**src/rtl/div_seq_restoring_pkg.sv**
```systemverilog
// Shared definitions for the sequential restoring divider: FSM encodings
// and the quotient pattern reported on a divide-by-zero.
package div_seq_restoring_pkg;

    typedef enum logic [1:0] {
        S_IDLE    = 2'd0,
        S_CALC    = 2'd1,
        S_DONE    = 2'd2,
        S_ILLEGAL = 2'd3
    } state_t;

    // Truncated to the operand width at the point of use, so any WIDTH gets all ones.
    localparam logic [63:0] DIV_ZERO_QUOTIENT = '1;

endpackage

```
**src/rtl/div_seq_restoring_if.sv**
```systemverilog
// Start/done handshake and operand/result bundle shared by the divider and
// the ALU sequencer that drives it.
interface div_seq_restoring_if #(
    parameter int WIDTH = 8
);
    logic             St;
    logic [WIDTH-1:0] dividend;
    logic [WIDTH-1:0] divisor;
    logic [WIDTH-1:0] quotient;
    logic [WIDTH-1:0] remainder;
    logic             busy;
    logic             done;
    logic             div_zero;

    modport master (
        output St, dividend, divisor,
        input  quotient, remainder, busy, done, div_zero
    );

    modport slave (
        input  St, dividend, divisor,
        output quotient, remainder, busy, done, div_zero
    );
endinterface

```
**src/rtl/div_seq_restoring_step.sv**
```systemverilog
// One combinational restoring-division step: shift {R,Q} left, trial-subtract
// the divisor, and keep the difference only when it did not go negative.
module div_seq_restoring_step #(
    parameter int WIDTH = 8
) (
    input  logic [WIDTH:0]   r,
    input  logic [WIDTH-1:0] q,
    input  logic [WIDTH-1:0] d,
    output logic [WIDTH:0]   r_next,
    output logic [WIDTH-1:0] q_next
);
    logic [WIDTH:0] rs;
    logic [WIDTH:0] trial;

    // R stays below D between steps, so its MSB is always zero before the shift.
    logic unused_r_msb;
    assign unused_r_msb = r[WIDTH];

    always_comb begin
        rs     = {r[WIDTH-1:0], q[WIDTH-1]};
        trial  = rs - {1'b0, d};
        r_next = trial[WIDTH] ? rs : trial;
        q_next = {q[WIDTH-2:0], ~trial[WIDTH]};
    end
endmodule

```
**src/rtl/div_seq_restoring.sv**
```systemverilog
// Sequential unsigned restoring divider, one quotient bit per clock, driven
// through the same St/done handshake as the shift-add multiplier.
module div_seq_restoring
    import div_seq_restoring_pkg::*;
#(
    parameter int WIDTH = 8
) (
    input  logic               clk,
    input  logic               rst_n,
    div_seq_restoring_if.slave bus
);
    localparam int             CW         = $clog2(WIDTH);
    localparam logic [CW-1:0]  COUNT_INIT = CW'(WIDTH - 1);

    state_t           state;
    logic [WIDTH:0]   r_reg;
    logic [WIDTH-1:0] q_reg;
    logic [WIDTH-1:0] d_reg;
    logic [CW-1:0]    count;
    logic [WIDTH-1:0] quotient_reg;
    logic [WIDTH-1:0] remainder_reg;
    logic             busy_reg;
    logic             done_reg;
    logic             div_zero_reg;

    logic [WIDTH:0]   r_next;
    logic [WIDTH-1:0] q_next;

    div_seq_restoring_step #(.WIDTH(WIDTH)) step (
        .r      (r_reg),
        .q      (q_reg),
        .d      (d_reg),
        .r_next (r_next),
        .q_next (q_next)
    );

    // busy/done are registered alongside the state so they are a clean decode of it.
    always_ff @(posedge clk) begin
        if (!rst_n) begin
            state         <= S_IDLE;
            r_reg         <= '0;
            q_reg         <= '0;
            d_reg         <= '0;
            count         <= '0;
            quotient_reg  <= '0;
            remainder_reg <= '0;
            busy_reg      <= 1'b0;
            done_reg      <= 1'b0;
            div_zero_reg  <= 1'b0;
        end else begin
            case (state)
                S_IDLE: begin
                    if (bus.St) begin
                        if (bus.divisor != '0) begin
                            r_reg        <= '0;
                            q_reg        <= bus.dividend;
                            d_reg        <= bus.divisor;
                            count        <= COUNT_INIT;
                            div_zero_reg <= 1'b0;
                            busy_reg     <= 1'b1;
                            done_reg     <= 1'b0;
                            state        <= S_CALC;
                        end else begin
                            quotient_reg  <= WIDTH'(DIV_ZERO_QUOTIENT);
                            remainder_reg <= bus.dividend;
                            div_zero_reg  <= 1'b1;
                            busy_reg      <= 1'b0;
                            done_reg      <= 1'b1;
                            state         <= S_DONE;
                        end
                    end
                end
                S_CALC: begin
                    r_reg <= r_next;
                    q_reg <= q_next;
                    if (count == '0) begin
                        quotient_reg  <= q_next;
                        remainder_reg <= r_next[WIDTH-1:0];
                        busy_reg      <= 1'b0;
                        done_reg      <= 1'b1;
                        state         <= S_DONE;
                    end else begin
                        count <= count - CW'(1);
                    end
                end
                S_DONE: begin
                    // Holding St here parks the unit; it needs a low cycle to re-arm.
                    if (!bus.St) begin
                        done_reg     <= 1'b0;
                        div_zero_reg <= 1'b0;
                        state        <= S_IDLE;
                    end
                end
                default: begin
                    busy_reg     <= 1'b0;
                    done_reg     <= 1'b0;
                    div_zero_reg <= 1'b0;
                    state        <= S_IDLE;
                end
            endcase
        end
    end

    assign bus.quotient  = quotient_reg;
    assign bus.remainder = remainder_reg;
    assign bus.busy      = busy_reg;
    assign bus.done      = done_reg;
    assign bus.div_zero  = div_zero_reg;
endmodule

```
**src/flat_wrapper.sv**
```systemverilog
// flat-port wrapper written by rule: the top's interface ports become plain ports
module div_seq_restoring_flat import div_seq_restoring_pkg::*;
#(
    parameter int WIDTH = 8
)
  (clk, rst_n, bus_St, bus_dividend, bus_divisor, bus_quotient, bus_remainder, bus_busy, bus_done, bus_div_zero);
  div_seq_restoring_if #(.WIDTH(WIDTH)) bus_i ();
  input  logic clk;
  input  logic rst_n;
  input wire logic [$bits(bus_i.St)-1:0] bus_St;
  input wire logic [$bits(bus_i.dividend)-1:0] bus_dividend;
  input wire logic [$bits(bus_i.divisor)-1:0] bus_divisor;
  output wire logic [$bits(bus_i.quotient)-1:0] bus_quotient;
  output wire logic [$bits(bus_i.remainder)-1:0] bus_remainder;
  output wire logic [$bits(bus_i.busy)-1:0] bus_busy;
  output wire logic [$bits(bus_i.done)-1:0] bus_done;
  output wire logic [$bits(bus_i.div_zero)-1:0] bus_div_zero;
  assign bus_i.St = bus_St;
  assign bus_i.dividend = bus_dividend;
  assign bus_i.divisor = bus_divisor;
  assign bus_quotient = bus_i.quotient;
  assign bus_remainder = bus_i.remainder;
  assign bus_busy = bus_i.busy;
  assign bus_done = bus_i.done;
  assign bus_div_zero = bus_i.div_zero;
  div_seq_restoring #(.WIDTH(WIDTH)) u_core (.clk(clk), .rst_n(rst_n), .bus(bus_i));
endmodule
```
**config.mk**
```make
export PLATFORM = ihp-sg13g2
export DESIGN_NAME = div_seq_restoring_flat
export DESIGN_NICKNAME = d
export VERILOG_FILES = /design/src/rtl/div_seq_restoring_pkg.sv /design/src/rtl/div_seq_restoring_if.sv /design/src/rtl/div_seq_restoring_step.sv /design/src/rtl/div_seq_restoring.sv /design/src/flat_wrapper.sv
export SDC_FILE = /design/constraint.sdc
export NUM_CORES = 1
export LEC_CHECK = 0
export ABC_AREA = 1
export ABC_CLOCK_PERIOD_IN_PS = 3500
export BUFFER_PORTS_ARGS = -buffer_cell sg13g2_buf_1
export CAP_MARGIN = 25
export CORE_MARGIN = 24
export CORE_UTILIZATION = 35
export CTS_CLUSTER_DIAMETER = 50
export DETAILED_ROUTE_END_ITERATION = 16
export PLACE_DENSITY_LB_ADDON = 0.12
export REMOVE_ABC_BUFFERS = 1
export SLEW_MARGIN = 20
export SYNTH_ARGS = -nofsm -noshare
export SYNTH_HDL_FRONTEND = slang
export SYNTH_SLANG_ARGS = --single-unit
export TNS_END_PERCENT = 100
```
**constraint.sdc**
```tcl
create_clock -name clk -period 3.5 [get_ports clk]
set_clock_uncertainty 0.2 [all_clocks]
set_input_delay 0.35 -clock clk [delete_from_list [all_inputs] [get_ports clk]]
set_output_delay 0.35 -clock clk [all_outputs]
set_load 0.005 [all_outputs]
```
Word level (Yosys, flattened, before mapping):

Index checks and enable logic that the tools add are counted.

* register bits after elaboration: 48
* input bits: 19
* output and inout bits: 19
* word-level logic and storage cells: 68

* add/subtract/negate cells: 2
* equality and inequality tests: 8
* multiplexer cells: 34
* bitwise operators: 3
* reductions and logical operators: 11

Operators with widths (count)
* 2-to-1 mux 8 bit: 11
* one-hot mux 8 bit (2 select lines): 4
* AND reduction 3 bit: 5
* 2-to-1 mux 3 bit: 3
* one-hot mux 1 bit (3 select lines): 3
* subtractor 9 x 8 -> 9 bit: 1
* 2-to-1 mux 2 bit: 4
* != test 2 bit, second input constant: 4
* AND reduction 4 bit: 2
* nonzero test 8 bit: 1
* 2-to-1 mux 1 bit: 7
* one-hot mux 2 bit (3 select lines): 1
* one-hot mux 3 bit (2 select lines): 1
* != test 2 x 1 -> 1 bit, second input constant: 2
* zero test 3 bit: 1
* NOT 1 bit: 3
* subtractor 3 x 1 -> 3 bit, second input constant: 1
* == test 2 x 1 -> 1 bit, second input constant: 1
* == test 2 bit, second input constant: 1
* zero test 2 bit: 1
* nonzero test 2 bit: 1

Depth between registers and ports, before layout:

Gate-level depths: netlist (run 1).

* depth after elaboration: 4
* gate-level depth with buffers: 20
* mapped depth without buffers: 20

Modules after synthesis:

From an unflattened synthesis (run 1), not the netlist that was laid out.

* cells, all modules: 356
* area, all modules: 5018.6 sq um

By module, submodules not included
* div_seq_restoring: instances 1, cells an instance 285, area each 4292.9 sq um, seq. area each 2351.5 sq um
* div_seq_restoring_step: instances 1, cells an instance 71, area each 725.8 sq um, seq. area each 0.0 sq um

Worst setup path after synthesis (run 1):

No wires, ideal clock.

* kind: reg-to-reg
* start point: register u_core.d_reg[0]
* end point: register u_core.r_reg[3]
* library setup time: 122 ps
* arrival time: 1292 ps
* required time: 3178 ps
* slack: 1886 ps
* stages on the path, launching flop included: 20
* path buffers: 0
* period minus slack after synthesis: 1614 ps
* cells stage by stage: dfrbpq_1 > inv_2 > nor2_2 > o21ai_1 > nand2_1 > nand2_1 > nand2_2 > nand2_2 > nand2_2 > nand2_1 > nand3_1 > nand2_1 > nand3_1 > nand2_2 > inv_4 > nor2_2 > nand2_1 > nand2_1 > nor2_1 > nor2_1

* cells in the longest elaborated chain, start to end: 3

Ends and longest elaborated chain
* from (decl): RTL line div_seq_restoring.sv:18 `logic [WIDTH-1:0] d_reg;`
* from (signal assigned): RTL line div_seq_restoring.sv:57 `d_reg <= bus.divisor;`
* subtractor 9 x 8 -> 9 bit: RTL line div_seq_restoring_step.sv:21 `trial = rs - {1'b0, d};`
* 2-to-1 mux 8 bit: RTL line div_seq_restoring_step.sv:22 `r_next = trial[WIDTH] ? rs : trial;`
* one-hot mux 8 bit (2 select lines): RTL line div_seq_restoring.sv:51 `case (state)`
* to (signal assigned): RTL line div_seq_restoring.sv:74 `r_reg <= r_next;`
* to (decl): RTL line div_seq_restoring.sv:16 `logic [WIDTH:0] r_reg;`

Every way passes these cells.
A chain may end at the register's enable or synchronous reset.

Worst setup path after layout (run 1):

* start point: register u_core.r_reg[0]
* end point: register u_core.remainder_reg[3], in the netlist u_core.bus.remainder[3]

* cells in the longest elaborated chain, start to end: 4

Ends and longest elaborated chain
* subtractor 9 x 8 -> 9 bit: RTL line div_seq_restoring_step.sv:21
* 2-to-1 mux 8 bit: RTL line div_seq_restoring_step.sv:22
* 2-to-1 mux 8 bit: RTL line div_seq_restoring.sv:76 `if (count == '0) begin`
* one-hot mux 8 bit (2 select lines): RTL line div_seq_restoring.sv:51
* to (signal assigned): RTL line div_seq_restoring.sv:65 `remainder_reg <= bus.dividend;`
* to (signal assigned): RTL line div_seq_restoring.sv:78 `remainder_reg <= r_next[WIDTH-1:0];`
* to (decl): RTL line div_seq_restoring.sv:21 `logic [WIDTH-1:0] remainder_reg;`

Every way passes these cells. The select of a mux whose other input is x is not followed.

==> metrics.yaml, run 1 <==
timing:
  period_needed_ns: 1.98
  fin_tns_setup_ns: 0
  finalHoldViolations: 0
  drv_fanout: 0
  setup_violations: 0
  fin_ws_ns: 1.52
  rsz0062_at_grt: "false"
  relSlewSlack: 0.872
  fin_crit_sh: 0.566
  fmax_ghz: 0.505
  tightest_slew_ns: 0.321
  slew_viol_final: 0
routing:
  drc: 0
  first_iter_violations: 92
  drtAntennaViolNets: 0
  routedWlPerCell_um: 21.5
  vias_per_cell: 5.10
  dr_total_vias: 2123
  first_pass_iters: 4
  wl_um: 8950
layout:
  area_growth_pct: 17.0
  nets: 436
  drive_gt1_frac: 0.0433
  fin_util: 0.428
  stdcell_count: 416
  fillerInstances: 851
  antenna_cells: 0
cts:
  numCtsBuffers: 9
  postCtsSetupRepairBufs: 0
  path_clk_slew_ns: 0.05
  htree_levels: 3
  clockBufferDepth: 2
  cts_tree: "done"
  holdBufCountCts: 0
  post_cts_resized: 0
  cts_sinks: 47
  root_buffer: "buf_4"
  clk_latency_ns: 0.24
power:
  total_leakage_power_uw: 0.449
  ir_drop_v: 0.00230
  p_per_area_nw_per_um2: 238
place:
  io_buffers: 37
  dp_cells: 406
  preCtsSetupSlack_ns: 1.45
  dp_hpwl_um: 7100
  place_congestion: 0.492
logic_synthesis:
  yosysMostFrequentCell: "nand2_1"
  synth_cells: 318
  synth_top_area_frac: 0.505
  synth-main-ff-cell: "dfrbpq_1"
  ys_seq_area_frac: 0.505
  synth_cell_types: 24
  ys_warn_count: 1
  synthTopCellsByCount: "57 x nand2_1, 47 x dfrbpq_1, 42 x o21ai_1, 38 x a21oi_1, 34 x nor2_1"
  synth_top_area_cell: "dfrbpq_1"
  ys_ff_latch: 47
  syn_area_per_cell_um2: 14.3
  synth_area_leaders: "dfrbpq_1 50%, nand2_1 9.1%, o21ai_1 8.4%"
  netlist_area_um2: 4560
critical_path:
  critPathKind: "flip-flop to flip-flop"
  cp.required_ns: 3.42
  crit_fanout: 8
  setup.worst_path.end_class: "flip-flop"
  crit_arrival_ns: 1.90
  rrSetupSlack_ns: 1.52
  critPathLaunchType: "flip-flop"
floorplanning:
  core-area_um2: 12500
  num_tap_cells: 0
  io_pins: 38
  rows: 29
  start_util: 0.366
  dieArea_um2: 26300
  dieWidth_um: 162
  die_y_um: 162
global_routing:
  grt_use_metal4: 0
  grt_max_degree: 9
  grt_pass1_vias: 2300
  grt_pass1_wl_um: 14500
  track_usage: 0.0497
  antenna_found_initial: 0
  top_usage_layer: "Metal2"
  grtUsagemetal3: 0.0738
  grt.overflow.total: 0
  grt.metal2_usage: 0.131
job:
  max-cap-violations: 0
min_path:
  hp-class: "flip-flop to flip-flop"
status:
  status: "completed"
logic make-up (layout without fill, tap and decap cells):
group,Yosys count,count (layout),share of synthesized area
AOI/OAI and AO/OA,84,84,0.169
xor gates and xnor gates,11,11,0.0350
buffers and inverters,42,94,0.0573
DFF,47,47,0.505
other,1,47,0.00159
and+or+nand+nor,133,133,0.232
metrics by stage:
step / instance area, um2 / hold slack [ns] / power, uW
6_report: 5330 / 0.0877 / 1270
4_1_cts: 5330 / 0.0929 / 1290
3_3_place_gp: 5200 / 0.0790 / 1060
2_1_floorplan: 4800 / 0.0585 / 984
3_5_place_dp: 5200 / 0.0800 / 1070
5_1_grt: 5330 / 0.102 / 1340
power breakdown:
group          switching, uW  internal, uW  total [uW]
registers               24.6           805         830
clock network            120          95.4         216
logic                    145          78.6         223
total                    290           979        1270
final timing paths:
path | from | to | cells after the start
worst max-delay path | u_core.r_reg[0]$_SDFFE_PN0P_ | u_core.bus.remainder[3]$_SDFFE_PN0P_ | 18
worst min-delay path | u_core.count[1]$_SDFFE_PN0P_ | u_core.count[1]$_SDFFE_PN0P_ | 1
worst max register to register | u_core.r_reg[0]$_SDFFE_PN0P_ | u_core.bus.remainder[3]$_SDFFE_PN0P_ | 18
worst min register to register | u_core.count[1]$_SDFFE_PN0P_ | u_core.count[1]$_SDFFE_PN0P_ | 1
final cells by class:
cell class,instances,area (um2),share of cell area
tie,47,341,0.0639
clock buffer,9,131,0.0245
inverter,29,167,0.0313
multi-input combinational,228,1990,0.373
timing repair buffer,55,399,0.0748
clock inverter,1,5.44,0.00102
sequential,47,2300,0.432
cell usage in the layout (no fill, tap or decap), types with 4 or more instances in the layout:
| cell type | n |
|---|---|
| nand3_1 | 14 |
| tiehi | 47 |
| inv_1 | 27 |
| nor2b_1 | 11 |
| xor2_1 | 5 |
| buf_4 | 9 |
| o21ai_1 | 42 |
| xnor2_1 | 6 |
| dfrbpq_1 | 47 |
| a21oi_1 | 38 |
| nor2_1 | 34 |
| nand2_1 | 57 |
| buf_1 | 55 |
| nand2_2 | 4 |
worst max-delay path: stages, from the launching register on:
cell,delay (ns)
dfrbpq_1,0.22
nor2_1,0.07
o21ai_1,0.13
nand2_1,0.08
nand2_1,0.09
nand2_2,0.06
nand2_2,0.05
nand2_2,0.05
nand2_1,0.05
nand3_1,0.10
nand2_1,0.08
nand3_1,0.11
nand2_2,0.11
inv_4,0.07
nor2_2,0.15
nand2_1,0.08
nand2_1,0.08
nor2_1,0.04
nor2_1,0.06
per-layer routing:
layer,wire [um],part of all wire
Metal4,60,0.0067
Metal5,0,0
Metal3,3680,0.41
Metal2,5200,0.58
No activity file was read; power rests on OpenSTA's default activity.
==> inputs of run 2 (changes only) <==
ABC_CLOCK_PERIOD_IN_PS = 1980   (was 3500)
clock period = 1.98 ns   (was 3.5 ns; I/O delays follow)
==> metrics.yaml, run 2 (synthesis gave the netlist of run 1 again) <==
status:
  status: "completed"
layout:
  nets: 452
  drive_gt1_frac: 0.0625
  fin_util: 0.446
  antenna_cells: 0
  mostFrequentLayoutCell: "buf_1"
  mostFrequentLayoutCells: "59 x buf_1, 54 x nand2_1, 47 x tiehi"
  area_growth_pct: 22.0
  fin_area_um2: 5560
routing:
  dr_wl_metal3_um: 3820
  routedWlPerCell_um: 21.2
  wl_um: 9160
  metal2Wirelength_um: 5120
  route.metal4.wl_um: 221
  drc: 0
  dr_total_vias: 2281
  first_pass_iters: 4
  highest_layer: "Metal4"
  first_iter_violations: 96
  drtAntennaViolNets: 0
  vias_per_cell: 5.28
timing:
  fin_tns_setup_ns: 0
  relSlewSlack: 0.901
  fin_crit_sh: 0.924
  setup_violations: 0
  tightest_slew_ns: 0.248
  drv_fanout: 0
  period_needed_ns: 1.83
  slew_viol_final: 0
  finalHoldViolations: 0
  rsz0062_at_grt: "true"
  fmax_ghz: 0.546
place:
  io_buffers: 37
  dp_hpwl_um: 7250
  place_congestion: 0.490
  post_dp_cell_area_um2: 5240
min_path:
  whs_path_depth: 3
  hold_end: "u_core.count[1]$_SDFFE_PN0P_"
  min_from: "rst_n"
  hp-class: "primary input to flip-flop"
critical_path:
  rrSetupSlack_ns: 0.15
  critPathLaunchType: "flip-flop"
  r2r_end: "u_core.bus.remainder[1]$_SDFFE_PN0P_"
  critPathKind: "flip-flop to flip-flop"
  crit_arrival_ns: 1.74
  setup.worst_path.end_class: "flip-flop"
  cp.required_ns: 1.89
  crit_fanout: 8
  reg2reg_depth: 19
  rr_startpoint: "u_core.d_reg[1]$_SDFFE_PN0P_"
cts:
  path_clk_slew_ns: 0.05
  clockBufferDepth: 2
  cts_sinks: 47
  root_buffer: "buf_4"
  cts_tree: "done"
  numCtsBuffers: 9
  htree_levels: 3
  clk_latency_ns: 0.23
floorplanning:
  rows: 29
  dieWidth_um: 162
  core-area_um2: 12500
  num_tap_cells: 0
  start_util: 0.366
  io_pins: 38
  die_y_um: 162
  dieArea_um2: 26300
global_routing:
  grt_pass1_vias: 2292
  antenna_found_initial: 0
  grt_pass1_wl_um: 14500
  grt.overflow.total: 0
  grt_max_degree: 9
  track_usage: 0.0495
job:
  max-cap-violations: 0
power:
  p_per_area_nw_per_um2: 407
  total_power_uw: 2260
  total_leakage_power_uw: 0.444
  ir_drop_v: 0.00344
run 2: timing repair:
action	in CTS	in global routing
endpoints found under the hold margin	10	0
hold buffers	9	0
setup buffers	0	3
gates resized for setup	0	7
endpoints found under the setup margin	0	13
run 2: worst max-delay path by stage:
stage	cells past startpoint	slack, ns	from	endpoint
global placement	19	0.18	u_core.d_reg[0]$_SDFFE_PN0P_	u_core.bus.remainder[1]$_SDFFE_PN0P_
finish	19	0.15	u_core.d_reg[1]$_SDFFE_PN0P_	u_core.bus.remainder[1]$_SDFFE_PN0P_
CTS	19	0.08	u_core.d_reg[0]$_SDFFE_PN0P_	u_core.bus.remainder[1]$_SDFFE_PN0P_
global route	19	-0.03	u_core.d_reg[0]$_SDFFE_PN0P_	u_core.bus.remainder[2]$_SDFFE_PN0P_
detailed placement	19	0.10	u_core.d_reg[0]$_SDFFE_PN0P_	u_core.bus.remainder[1]$_SDFFE_PN0P_
floorplan	8	0.09	u_core.bus.done$_SDFFE_PN0P_	u_core.bus.remainder[1]$_SDFFE_PN0P_
run 2: metal layers:
layer / up-vias / GRT usage
Metal4: 0 / 0
Metal5: - / 0
Metal2: 979 / 0.129
Metal3: 38 / 0.0752
Metal1: 1264 / -
run 2: stage by stage:
step                hold WS, ns  worst slack, ns  std cells
floorplan                0.0585           0.0948        351
global placement         0.0779            0.183        410
detailed placement       0.0912            0.101        410
CTS                     0.00840           0.0780        429
global route             0.0128          -0.0341        432
finish                   0.0124            0.150        432
run 2: report_power, final:
group	switching (uW)	internal, uW
Sequential	43.5	1420
Clock	207	169
Combinational	260	159
run 2: final cells by class:
cell class	instances	area, um2
Sequential cell	47	2310
Timing Repair Buffer	71	608
Tie cell	47	341
Multi-Input combinational cell	228	2000
Fill cell	806	6910
Inverter	29	167
Clock inverter	1	5.44
Clock buffer	9	131
run 2: worst max-delay path, stage by stage (launching register included):
cell	delay (ns)
dfrbpq_1	0.18
inv_2	0.04
nor2_1	0.04
o21ai_1	0.13
nand2_1	0.07
nand2_1	0.07
nand2_2	0.05
nand2_2	0.04
nand2_2	0.05
nand2_1	0.05
nand3_1	0.09
nand2_1	0.07
nand3_1	0.09
nand2_2	0.07
inv_4	0.05
nor2_2	0.13
nand2_1	0.10
nand2_2	0.06
nor2b_1	0.05
nor2_1	0.06
